===== config.mk =====
export PLATFORM = ihp-sg13g2
export DESIGN_NAME = counter_run_ctrl
export DESIGN_NICKNAME = d
export VERILOG_FILES = /design/src/rtl/counter_run_ctrl_pkg.sv /design/src/rtl/counter_run_ctrl_key_debounce.sv /design/src/rtl/counter_run_ctrl.sv
export SDC_FILE = /design/constraint.sdc
export NUM_CORES = 1
export LEC_CHECK = 0
export ABC_CLOCK_PERIOD_IN_PS = 2300
export BUFFER_PORTS_ARGS = -buffer_cell sg13g2_buf_4
export CAP_MARGIN = 20
export CORE_UTILIZATION = 50
export DETAILED_ROUTE_END_ITERATION = 7
export PLACE_DENSITY = 0.7
export SETUP_SLACK_MARGIN = 0.15
export SYNTH_ARGS = -nofsm -noshare
export SYNTH_HDL_FRONTEND = slang
export SYNTH_HIERARCHICAL = 1
export SYNTH_SLANG_ARGS = --single-unit

===== constraint.sdc =====
create_clock -name clk -period 2.3 [get_ports clk]
set_clock_uncertainty 0.15 [all_clocks]
set_input_delay 0.23 -clock clk [delete_from_list [all_inputs] [get_ports clk]]
set_output_delay 0.23 -clock clk [all_outputs]
set_load 0.1 [all_outputs]

===== src/rtl/counter_run_ctrl_pkg.sv =====
// Shared definitions for the display-counter run/step/clear sequencer.
package counter_run_ctrl_pkg;

  localparam int ST_W = 3;

  // Codes are exported on the state port, so the values are fixed.
  typedef enum logic [ST_W-1:0] {
    ST_IDLE  = 3'd0,
    ST_RUN   = 3'd1,
    ST_PAUSE = 3'd2,
    ST_STEP  = 3'd3,
    ST_CLEAR = 3'd4
  } state_t;

  // Registered outputs towards the counter datapath and the LEDs.
  typedef struct packed {
    logic cnt_en;
    logic cnt_clr;
    logic running;
    logic tick;
  } ctrl_out_t;

endpackage


===== src/rtl/counter_run_ctrl_key_debounce.sv =====
// One push-button path: 2-flop synchronizer, level debouncer, and a
// registered one-cycle press pulse on the debounced 1->0 transition.
module key_debounce #(
  parameter int DEB_CYCLES = 500000
) (
  input  logic clk,
  input  logic rst,
  input  logic key_n,
  output logic press
);

  localparam int CNT_W = (DEB_CYCLES > 1) ? $clog2(DEB_CYCLES) : 1;
  localparam logic [CNT_W-1:0] CNT_LAST = CNT_W'(DEB_CYCLES - 1);

  logic             sync_p0;
  logic             sync_p1;
  logic             deb_lvl;
  logic             deb_lvl_d;
  logic [CNT_W-1:0] deb_cnt;

  // Bring the asynchronous key level into the clock domain; idle level is released.
  always_ff @(posedge clk) begin
    if (rst) begin
      sync_p0 <= 1'b1;
      sync_p1 <= 1'b1;
    end else begin
      sync_p0 <= key_n;
      sync_p1 <= sync_p0;
    end
  end

  // Accept a new level only after it has differed from the current one for DEB_CYCLES cycles.
  always_ff @(posedge clk) begin
    if (rst) begin
      deb_cnt <= '0;
      deb_lvl <= 1'b1;
    end else if (sync_p1 == deb_lvl) begin
      deb_cnt <= '0;
    end else if (deb_cnt == CNT_LAST) begin
      deb_lvl <= sync_p1;
      deb_cnt <= '0;
    end else begin
      deb_cnt <= deb_cnt + 1'b1;
    end
  end

  // Press is the debounced falling edge, one cycle wide; release is ignored.
  always_ff @(posedge clk) begin
    if (rst) begin
      deb_lvl_d <= 1'b1;
      press     <= 1'b0;
    end else begin
      deb_lvl_d <= deb_lvl;
      press     <= deb_lvl_d & ~deb_lvl;
    end
  end

endmodule


===== src/rtl/counter_run_ctrl.sv =====
// Run/pause, single-step and clear sequencer for the board display counter.
// Debounces three active-low keys, runs the mode FSM and the run-mode
// prescaler, and drives registered enable/clear pulses to the counter.
module counter_run_ctrl
  import counter_run_ctrl_pkg::*;
#(
  parameter int DEB_CYCLES = 500000,
  parameter int TICK_DIV   = 50000000,
  parameter int DIV_W      = 26
) (
  input  logic            clk,
  input  logic            rst,
  input  logic            key_run_n,
  input  logic            key_step_n,
  input  logic            key_clr_n,
  output logic            cnt_en,
  output logic            cnt_clr,
  output logic            running,
  output logic [ST_W-1:0] state,
  output logic            tick
);

  localparam logic [DIV_W-1:0] PRESC_LAST = DIV_W'(TICK_DIV - 1);

  logic             press_run;
  logic             press_step;
  logic             press_clr;
  state_t           state_q;
  state_t           state_d;
  logic [DIV_W-1:0] presc_q;
  logic [DIV_W-1:0] presc_d;
  logic             stay_run;
  ctrl_out_t        out_q;
  ctrl_out_t        out_d;

  key_debounce #(.DEB_CYCLES(DEB_CYCLES)) u_key_run (
    .clk   (clk),
    .rst   (rst),
    .key_n (key_run_n),
    .press (press_run)
  );

  key_debounce #(.DEB_CYCLES(DEB_CYCLES)) u_key_step (
    .clk   (clk),
    .rst   (rst),
    .key_n (key_step_n),
    .press (press_step)
  );

  key_debounce #(.DEB_CYCLES(DEB_CYCLES)) u_key_clr (
    .clk   (clk),
    .rst   (rst),
    .key_n (key_clr_n),
    .press (press_clr)
  );

  // State, prescaler and output registers.
  always_ff @(posedge clk) begin
    if (rst) begin
      state_q <= ST_IDLE;
      presc_q <= '0;
      out_q   <= '0;
    end else begin
      state_q <= state_d;
      presc_q <= presc_d;
      out_q   <= out_d;
    end
  end

  // Next mode from key presses (clr > run > step), prescaler update, and next outputs.
  always_comb begin
    state_d  = state_q;
    presc_d  = presc_q;
    stay_run = 1'b0;
    out_d    = '0;

    if (press_clr) begin
      state_d = ST_CLEAR;
    end else begin
      case (state_q)
        ST_IDLE, ST_PAUSE: begin
          if (press_run)       state_d = ST_RUN;
          else if (press_step) state_d = ST_STEP;
        end
        ST_RUN: begin
          if (press_run) state_d = ST_PAUSE;
        end
        ST_STEP:  state_d = ST_PAUSE;
        ST_CLEAR: state_d = ST_IDLE;
        default:  state_d = ST_IDLE;
      endcase
    end

    // The prescaler only advances across cycles spent entirely in RUN,
    // so a fresh entry always waits a full TICK_DIV cycles for its first tick.
    stay_run = (state_q == ST_RUN) && (state_d == ST_RUN);
    if ((state_d == ST_CLEAR) || ((state_d == ST_RUN) && (state_q != ST_RUN))) begin
      presc_d = '0;
    end else if (stay_run) begin
      presc_d = (presc_q == PRESC_LAST) ? '0 : presc_q + 1'b1;
    end

    out_d.tick    = stay_run && (presc_q == PRESC_LAST);
    out_d.cnt_en  = out_d.tick || (state_d == ST_STEP);
    out_d.cnt_clr = (state_d == ST_CLEAR);
    out_d.running = (state_d == ST_RUN);
  end

  assign state   = state_q;
  assign cnt_en  = out_q.cnt_en;
  assign cnt_clr = out_q.cnt_clr;
  assign running = out_q.running;
  assign tick    = out_q.tick;

endmodule


* After elaboration in Yosys (flattened, before gate mapping) *
Index checks and enable logic that the tools add are counted.

word-level totals
  register bits = 105
  output and inout port bits = 7

cells by class
  add/sub/neg operators = 4
  equal/unequal tests = 14
  multiplexer cells = 6
  bitwise gates (word level) = 9
  reduce and logical (&&, ||, !) cells = 14

operator list
  cell                                                   count
  adder 19 x 1 -> 19 bit, second input constant          3
  equality test 19 bit, second input constant            3
  adder 26 x 1 -> 26 bit, second input constant          1
  equality test 26 bit, second input constant            1
  2-to-1 mux 26 bit                                      1
  2-to-1 mux 3 bit                                       4
  equality test 3 x 2 -> 1 bit, second input constant    3
  case mux 3 bit (3 select lines)                        1
  OR reduction 3 bit                                     3
  equality test 3 x 1 -> 1 bit, second input constant    2
  inverter 1 bit                                         6
  AND reduction 2 bit                                    3
  OR reduction 2 bit                                     2
  AND 1 bit                                              3
  equality test 1 bit                                    3
  equality test 3 bit, second input constant             1
  logical AND 1 bit                                      3
  zero test 3 bit                                        1
  inequality test 3 x 1 -> 1 bit, second input constant  1
  logical OR 1 bit                                       2

* Depth between registers and ports, before layout *
Gate-level depths: netlist of run 1.

  word-level depth = 8
  gate-level depth with buffers = 7

* Modules after synthesis *
Netlist of run 1, hierarchy kept.

by module, submodules not included
  module            instances  cells each  area each (um^2)
  key_debounce      3          104         2023.1
  counter_run_ctrl  1          183         3044.5

* Worst setup path after synthesis of run 1 *
Ideal clock, no wire load.

  path type = register to register
  start = reg state_q[1] (netlist: state[1])
  end = reg presc_q[9]
  library setup time = 0.122 ns
  data arrival time = 1.252 ns
  required time = 2.028 ns
  path slack = 0.776 ns
  stages on the path, launching flop included = 7
  path buffers = 1
  clock period less this slack = 1.524 ns
  cell sequence = dfrbpq_1 nor2_1 and3_1 buf_1 nand4_1 xor2_1 nor2_1

between the ends
  longest elaborated chain between the ends = 8
  elaborated cells on any way between the ends = 17
  those cells by class = eq/ne: 6; mux: 5; reduce/logical: 6

ends and longest elaborated chain
  item                                                    RTL line                                        RTL
  start, declared                                         counter_run_ctrl.sv:28                          state_t state_q;
  start signal, assigned                                  counter_run_ctrl.sv:64                          state_q <= state_d;
  equality test 3 x 2 -> 1 bit (tied with other cells)    counter_run_ctrl.sv:80                          case (state_q)
  OR reduction 2 bit or 2-to-1 mux 3 bit (tied branches)  counter_run_ctrl.sv:80, counter_run_ctrl.sv:82
  case mux 3 bit (3 select lines)                         counter_run_ctrl.sv:80
  2-to-1 mux 3 bit                                        counter_run_ctrl.sv:77                          if (press_clr) begin
  equality test 3 x 1 -> 1 bit                            counter_run_ctrl.sv:96, counter_run_ctrl.sv:97
  logical AND 1 bit                                       counter_run_ctrl.sv:97                          if ((state_d == ST_CLEAR) || ((state_d == ST_RUN) && (state_q != ST_RUN))) begin
  logical OR 1 bit                                        counter_run_ctrl.sv:97
  OR reduction 2 bit (no line)                            -
  end signal, assigned                                    counter_run_ctrl.sv:65                          presc_q <= presc_d;
  end, declared                                           counter_run_ctrl.sv:30                          logic [DIV_W-1:0] presc_q;

Several ways; a longest one is shown, not always the timed one.
A chain may end at the register's enable or synchronous reset.

* Worst setup path after layout of run 1 *
  start = reg presc_q[0]
  end = reg presc_q[19]

between the ends
  longest elaborated chain between the ends = 2
  elaborated cells on any way between the ends = 3
  those cells by class = add/sub: 1; eq/ne: 1; mux: 1

ends and longest elaborated chain
  item                                                            RTL line                 RTL
  adder 26 x 1 -> 26 bit or equality test 26 bit (tied branches)  counter_run_ctrl.sv:100  presc_d = (presc_q == PRESC_LAST) ? '0 : presc_q + 1'b1;
  2-to-1 mux 26 bit *                                             counter_run_ctrl.sv:100

Every way passes the cells marked *; elsewhere a longest branch is shown, timed or not.

==> flow_summary.ini, run 1 <==
[sta]
grt_setup_unrepaired = false
hold_viol_final = 0
relSlewSlack = 0.835
setup_violations = 0
setup_ws_ps = 425
setup_tns_ps = 0
whs_ps = 106
drv_fanout = 1
maxSlewViolCount = 0
finalCritPeriodShare = 0.815
tightest_slew_ps = 413
maxClockFrequency_mhz = 533
min_period_ps = 1880

[synthesis]
ys.flop_type = dfrbpq_1
yosysUniqueCellTypes = 30
ys_seq_area_frac = 0.559
ys_warn_count = 6
synth.ff_latch_count = 104
synth_area_sq_mm = 0.00911
synth.avg_cell_area_sq_um = 18.4
synth_cells = 495

[floorplan]
tapCellCount = 0
fp.dieH_um = 170
num_rows = 35
dieArea_sq_mm = 0.0289
die_w_um = 170
core_sq_mm = 0.0178
start_util = 0.513
io_pins = 12

[status]
status = finished, violations left
failed_checks = fanout limit

[worst_setup_path]
reg2reg_setup_slack_ps = 420
r2r_end = presc_q[19]
start_kind = flip-flop
cp.required_ps = 2350
path_class = flip-flop to flip-flop
path_max_fanout = 8
cp_data_arrival_time_ps = 1920
end_kind = flip-flop
r2r_cells = 5
reg2reg_from = presc_q[0]

[grt]
grt_antenna_before_repair = 0
metal3_usage = 0.0965
grt-ovfl-total = 0
grt_use_total = 0.0606
grt_pass1_wl_um = 20700
grt_max_degree = 17
grt_pass1_vias = 3707
metal4_usage = 0
grt_use_metal2 = 0.152
top_usage_layer = Metal2

[detailed_routing]
drt-initial-drc-count = 141
wirelength_um = 11800
final_antenna_net_count = 0
vias = 3546
dr.pass1.iters = 4
drcViolationCount = 0
viasPerCell = 5.57
routedWlPerCell_um = 18.6

[clock_network]
cts_buffers = 17
clkLatencyLatePin_ps = 340
cts_resized = 0
htreeDepth = 4
cts_tree = built
clkTransAtPathRegs_ps = 40
root_buffer = buf_4
cts_setup_buffers = 0
numClockSinks = 104
clockBufferDepth = 2

[final_layout]
synthToLayoutAreaGrowth_pct = 14.5
antenna_cells = 0
final_cell_mix = 104 x dfrbpq_1, 104 x tiehi, 81 x nor2_1, 40 x xor2_1, 37 x nand3_1
layout-drive-gt1-share = 0.0644
fill_cells = 938
final_net_count = 636
utilization = 0.587

[worst_hold_path]
hold_end = u_key_step/press
holdPathStages = 2
hold_path.class = flip-flop to flip-flop
worstHoldStart = u_key_step/deb_lvl_d

[power_and_ir_drop]
peakVddDrop_uv = 8050
p_leak_nw = 500
power_density_mw_per_mm2 = 330

[place]
port_buffers = 11
routabilityCongestion = 0.452
post-place-ws_ps = 418
dpl.hpwl_um = 8830

[job]
maxCapViolCount = 0
-- power by group --
| group | internal (mW) | switching, mW | total (mW) |
|---|---|---|---|
| logic | 0.0151 | 0.0348 | 0.0499 |
| clock network | 0.536 | 0.434 | 0.970 |
| registers | 2.42 | 0.00234 | 2.43 |
-- through the flow --
stage / power [mW] / instance area [sq um] / cells
CTS: 3.48 / 10400 / 637
finish: 3.45 / 10400 / 637
floorplan: 2.49 / 9840 / 595
detailed placement: 2.50 / 9900 / 606
global placement: 2.50 / 9900 / 606
global route: 3.55 / 10400 / 637
-- metal layers --
metal	vias up	routed length, um
Metal4	2	137
Metal2	1575	6560
Metal3	43	5130
Metal1	1926	-
Metal5	-	1
-- kinds of logic (layout without fill, tap and decap cells) --
logic type | after synthesis | in the layout | synth area share
flops | 104 | 104 | 0.559
buf+inv | 31 | 73 | 0.0321
other cells | 4 | 104 | 0.00319
compound gates | 19 | 19 | 0.0197
xor+xnor | 75 | 75 | 0.119
simple gates | 259 | 259 | 0.261
mux | 3 | 3 | 0.00597
-- flip-flops by register name, summed over array words and instances (netlist names), 3 cells and up --
name	cells
u_key_step/deb_cnt	19
u_key_run/deb_cnt	19
presc_q	26
u_key_clr/deb_cnt	19
state	3
-- synth_stat cells, types with 2 or more instances --
cell	number	area share
o21ai_1	6	0.0060
or2_1	16	0.016
and2_1	4	0.0040
nor4_2	4	0.0096
xnor2_1	35	0.056
buf_1	6	0.0048
or3_1	2	0.0028
mux2_1	3	0.0060
inv_1	18	0.011
nor2_1	81	0.065
dfrbpq_1	104	0.56
nand2b_1	8	0.0080
nor2_2	9	0.011
tiehi	4	0.0032
buf_8	6	0.016
and3_1	3	0.0042
nand2_1	30	0.024
nand3b_1	3	0.0042
nand3_1	37	0.037
and4_1	6	0.0096
nand4_1	22	0.026
nor3_1	8	0.0080
or4_1	5	0.0080
xor2_1	40	0.064
nor4_1	17	0.020
nor2b_1	4	0.0040
a21oi_1	11	0.011
-- cell type report --
| type | instances | area, sq um | share of cell area |
|---|---|---|---|
| flip-flops and latches | 104 | 5090 | 0.488 |
| inverters | 18 | 98.0 | 0.00939 |
| clock inverters | 8 | 43.5 | 0.00417 |
| tie cells | 104 | 755 | 0.0723 |
| multi-input cells | 356 | 3700 | 0.354 |
| repair buffers | 30 | 352 | 0.0337 |
| clock buffers | 17 | 392 | 0.0376 |
-- worst max path at each step --
stage | slack, ps | to | cells after the start | startpoint
finish | 420 | presc_q[19] | 5 | presc_q[0]
global route | 210 | presc_q[20] | 5 | presc_q[0]
CTS | 400 | presc_q[20] | 5 | presc_q[0]
detailed placement | 420 | presc_q[20] | 5 | presc_q[0]
global placement | 540 | presc_q[21] | 5 | presc_q[0]
floorplan | 780 | presc_q[9] | 6 | state[1]
-- worst max-delay path, stage by stage, from the launching register on --
cell and delay, ps:
dfrbpq_1 240, nand4_1 230, nor2_1 210, nand4_1 340, o21ai_1 450, a21oi_1 110
-- timing repair --
action,4_1_cts,5_1_grt
endpoints found under the hold margin,5,0
setup endpoints to repair,0,0
hold buffers,6,0
(Power assumes the default switching activity.)
==> run 2: changes to the inputs <==
--- a/config.mk
+++ b/config.mk
@@ -5,7 +5,7 @@
 export SDC_FILE = /design/constraint.sdc
 export NUM_CORES = 1
 export LEC_CHECK = 0
-export ABC_CLOCK_PERIOD_IN_PS = 2300
+export ABC_CLOCK_PERIOD_IN_PS = 1900
 export BUFFER_PORTS_ARGS = -buffer_cell sg13g2_buf_4
 export CAP_MARGIN = 20
 export CORE_UTILIZATION = 50
==> constraint.sdc (replaced) <==
create_clock -name clk -period 1.9 [get_ports clk]
set_clock_uncertainty 0.15 [all_clocks]
set_input_delay 0.19 -clock clk [delete_from_list [all_inputs] [get_ports clk]]
set_output_delay 0.19 -clock clk [all_outputs]
set_load 0.1 [all_outputs]
==> flow_summary.ini, run 2 (synthesis results as in run 1) <==
[status]
failed_checks = fanout limit
status = finished, violations left

[clock_network]
cts_tree = built
numClockSinks = 104
root_buffer = buf_4
clockBufferDepth = 2
cts_buffers = 17
clkTransAtPathRegs_ps = 40
htreeDepth = 4
clkLatencyLatePin_ps = 330

[sta]
hold_viol_final = 0
drv_fanout = 1
min_period_ps = 1600
grt_setup_unrepaired = false
maxClockFrequency_mhz = 624
tightest_slew_ps = 336
setup_ws_ps = 298
maxSlewViolCount = 0
setup_violations = 0
setup_tns_ps = 0
relSlewSlack = 0.866
finalCritPeriodShare = 0.843

[place]
dpl.hpwl_um = 8790
port_buffers = 11
routabilityCongestion = 0.452
placed_cells = 611
post-place-ws_ps = 307

[detailed_routing]
wirelength_um = 11800
drt-initial-drc-count = 170
viasPerCell = 5.32
vias = 3429
wl_metal2_um = 6560
routedWlPerCell_um = 18.2
final_antenna_net_count = 0
top_layer_used = Metal4
drcViolationCount = 0
dr.pass1.iters = 4
route.metal4.wl_um = 174
metal3_length_um = 5020

[worst_setup_path]
cp_slowest_stage_delay_ps = 310
cp_top_family = simple AND/OR/NAND/NOR gates
path_cells = nand4_1 > nor2_2 > and4_1 > or2_1 > buf_1 > nor2_1
path_class = flip-flop to flip-flop
slowest_stage = nand4_1
end_kind = flip-flop
crit_start = u_key_run/deb_cnt[0]
cp.buffers_inverters = 1
cp_data_arrival_time_ps = 1660
path_max_fanout = 8
start_kind = flip-flop
reg2reg_from = u_key_run/deb_cnt[0]
cp.required_ps = 1960

[final_layout]
final_cell_mix = 104 x dfrbpq_1, 104 x tiehi, 81 x nor2_1, 40 x xor2_1, 37 x nand3_1
largest-register = presc_q
largest_register_ffs = 26
fin_cells = 645
layout-drive-gt1-share = 0.0682
antenna_cells = 0
synthToLayoutAreaGrowth_pct = 15.0
final_net_count = 644

[floorplan]
dieArea_sq_mm = 0.0289
start_util = 0.513
tapCellCount = 0
fp.dieH_um = 170
core_sq_mm = 0.0178
io_pins = 12
die_w_um = 170
num_rows = 35

[grt]
grt_max_degree = 17
grt_pass1_wl_um = 20200
grt_pass1_vias = 3532
grt_antenna_before_repair = 0
grt-ovfl-total = 0
grt_use_total = 0.0594

[power_and_ir_drop]
totalPowerFinal_mw = 4.16
p_leak_nw = 500
power_density_mw_per_mm2 = 397
peakVddDrop_uv = 12500

[worst_hold_path]
worstHoldStart = u_key_step/deb_lvl_d
hold_path.class = flip-flop to flip-flop

[job]
maxCapViolCount = 0
==> run 2: cell types whose count changed in the layout (fill, tap and decap cells not counted), sizes merged <==
cell         before  now
dlygate4sd3       6    4
buf              41   51
==> run 2: what timing repair did <==
action	CTS	global route
hold endpoints to repair	6	0
setup buffers	0	5
resized for setup	0	0
setup endpoints to repair	0	2
hold buffers	4	0
==> run 2: path summary, 6_finish.rpt <==
kind / endpoint / cells after the start / slack (ps)
max: u_key_run/deb_cnt[12] / 6 / 300
min: u_key_step/press / 2 / 110
max reg2reg: u_key_run/deb_cnt[12] / 6 / 300
min reg2reg: u_key_step/press / 2 / 110
==> run 2: per-stage QoR <==
stage	instance area, sq um	hold WS [ps]	utilization
final	10500	105	0.589
after global routing	10500	119	0.589
after CTS	10400	110	0.587
after floorplan	9840	90.1	-
after global placement	9940	94.6	0.559
after detailed placement	9940	99.3	0.559
==> run 2: where the power goes <==
group	switching, mW	total (mW)	internal (mW)
sequential	0.00275	2.94	2.94
clock	0.516	1.16	0.648
combinational	0.0425	0.0597	0.0171
total	0.561	4.16	3.60
==> run 2: area by class of cell <==
class                   count  area, sq um
fillers                   926         7300
flip-flops and latches    104         5090
multi-input cells         356         3700
tie cells                 104          755
repair buffers             38          397
clock buffers              17          392
inverters                  18         98.0
clock inverters             8         43.5
==> run 2: per-layer routing <==
metal,global-route usage,vias up
Metal1,-,1945
Metal2,0.152,1441
Metal3,0.0923,43
Metal4,0,0
Metal5,0,-
==> run 2: tightest hold or removal path, cell delays in order (launching register included) <==
cell	delay, ps
dfrbpq_1	170
inv_1	30
nor2_1	30
==> run 3: changes to the inputs <==
--- a/config.mk
+++ b/config.mk
@@ -5,12 +5,12 @@
 export SDC_FILE = /design/constraint.sdc
 export NUM_CORES = 1
 export LEC_CHECK = 0
-export ABC_CLOCK_PERIOD_IN_PS = 1900
+export ABC_CLOCK_PERIOD_IN_PS = 1400
 export BUFFER_PORTS_ARGS = -buffer_cell sg13g2_buf_4
 export CAP_MARGIN = 20
 export CORE_UTILIZATION = 50
 export DETAILED_ROUTE_END_ITERATION = 7
-export PLACE_DENSITY = 0.7
+export PLACE_DENSITY = 0.73
 export SETUP_SLACK_MARGIN = 0.15
 export SYNTH_ARGS = -nofsm -noshare
 export SYNTH_HDL_FRONTEND = slang
==> constraint.sdc (replaced) <==
create_clock -name clk -period 1.4 [get_ports clk]
set_clock_uncertainty 0.15 [all_clocks]
set_input_delay 0.14 -clock clk [delete_from_list [all_inputs] [get_ports clk]]
set_output_delay 0.14 -clock clk [all_outputs]
set_load 0.1 [all_outputs]
==> flow_summary.ini, run 3 (synthesis results as in run 1) <==
[status]
status = finished, violations left
failed_checks = fanout limit

[grt]
grt_antenna_before_repair = 0
metal3_usage = 0.101
grt_max_degree = 17
metal4_usage = 0
grt_use_total = 0.0709
grt_pass1_vias = 4146
grt-ovfl-total = 0
top_usage_layer = Metal2
grt_pass1_wl_um = 24300
grt_use_metal2 = 0.193

[worst_setup_path]
end_kind = flip-flop
path_class = flip-flop to flip-flop
path_max_fanout = 4
cp_data_arrival_time_ps = 1450
r2r_cells = 9
start_kind = flip-flop
cp.required_ps = 1470

[final_layout]
antenna_cells = 0
layout-drive-gt1-share = 0.258
mostFrequentLayoutCell = tiehi
final_net_count = 761
final_cell_mix = 104 x tiehi, 98 x buf_1, 75 x dfrbpq_1, 57 x nor2_2, 40 x xor2_1
final_cell_area_sq_mm = 0.0121
largest_register_ffs = 26
largest-register = presc_q
utilization = 0.683
synthToLayoutAreaGrowth_pct = 33.2

[sta]
maxSlewViolCount = 0
drv_fanout = 1
setup_violations = 0
min_period_ps = 1380
hold_viol_final = 0
grt_setup_unrepaired = true
finalCritPeriodShare = 0.987
tightest_slew_ps = 228
relSlewSlack = 0.909
setup_tns_ps = 0
maxClockFrequency_mhz = 724

[clock_network]
cts_tree = built
cts_buffers = 17
numClockSinks = 104
htreeDepth = 4
clkLatencyLatePin_ps = 340
root_buffer = buf_4
clkTransAtPathRegs_ps = 40
clockBufferDepth = 2

[detailed_routing]
final_antenna_net_count = 0
drcViolationCount = 0
wirelength_um = 14700
dr.pass1.iters = 4
drt-initial-drc-count = 248
routedWlPerCell_um = 19.1
vias = 4126
viasPerCell = 5.37

[floorplan]
fp.dieH_um = 170
tapCellCount = 0
die_w_um = 170
dieArea_sq_mm = 0.0289
core_sq_mm = 0.0178
start_util = 0.513
num_rows = 35
io_pins = 12

[worst_hold_path]
hold_path.class = flip-flop to flip-flop
holdPathStages = 2

[power_and_ir_drop]
clockPowerShare = 0.289
totalPowerFinal_mw = 5.77
netSwitchingFraction = 0.140
switchingPower_uw = 809
peakVddDrop_uv = 6460
intPower_mw = 4.96
power_frac_comb = 0.019
p_leak_nw = 420
power_density_mw_per_mm2 = 475
seq_power_share = 0.692

[place]
port_buffers = 11
routabilityCongestion = 0.449
dpl.hpwl_um = 9430
placedInstanceArea_sq_mm = 0.0103

[job]
maxCapViolCount = 0
==> run 3: final timing paths <==
kind | slack [ps] | endpoint | from
max | 20 | presc_q[15] | presc_q[1]
min | 110 | u_key_run/press | u_key_run/deb_lvl_d
max reg2reg | 20 | presc_q[15] | presc_q[1]
min reg2reg | 110 | u_key_run/press | u_key_run/deb_lvl_d
==> run 3: what timing repair did <==
item	CTS	global route
pin swaps	60	63
setup buffers	76	15
endpoints found under the hold margin	14	0
hold buffers	5	0
setup endpoints to repair	79	82
resized for setup	74	45
==> run 3: critical path, stage by stage, from the launching register on <==
cell      delay (ps)
dfrbpq_2         190
nand4_1          110
buf_2            100
buf_1             70
buf_4             80
or4_1            200
buf_4            100
nor3_2            90
nand3b_1         120
a21oi_2           60
==> run 3: metal layers <==
metal   share of wire  wire length (um)
Metal2           0.57              8400
Metal3           0.38              5540
Metal4          0.051               750
Metal5        0.00061                 9
==> run 3: metrics by stage <==
step | worst slack, ps | hold slack [ps] | cells
6_report | 18.3 | 108 | 768
5_1_grt | -117 | 112 | 768
4_1_cts | 31.5 | 108 | 753
3_5_place_dp | -90.8 | 96.9 | 641
3_3_place_gp | -34.9 | 94.1 | 641
2_1_floorplan | 73.6 | 42.7 | 595
==> run 3: layout make-up <==
cell class              instances  area (sq um)
clock inverters                 8          43.5
inverters                      18          98.0
flip-flops and latches        104          5150
tie cells                     104           755
multi-input cells             356          4100
clock buffers                  23           435
repair buffers                155          1560
fillers                       822          5640
==> run 3: power by group through the flow <==
| stage | Clock (mW) | Sequential, mW | Combinational [mW] |
|---|---|---|---|
| after global routing | 1.82 | 3.98 | 0.124 |
| after global placement | 0 | 4.03 | 0.0728 |
| after floorplan | 0 | 4.03 | 0.0652 |
| after CTS | 1.71 | 3.99 | 0.100 |
| final | 1.67 | 3.99 | 0.109 |
| after detailed placement | 0 | 4.03 | 0.0741 |
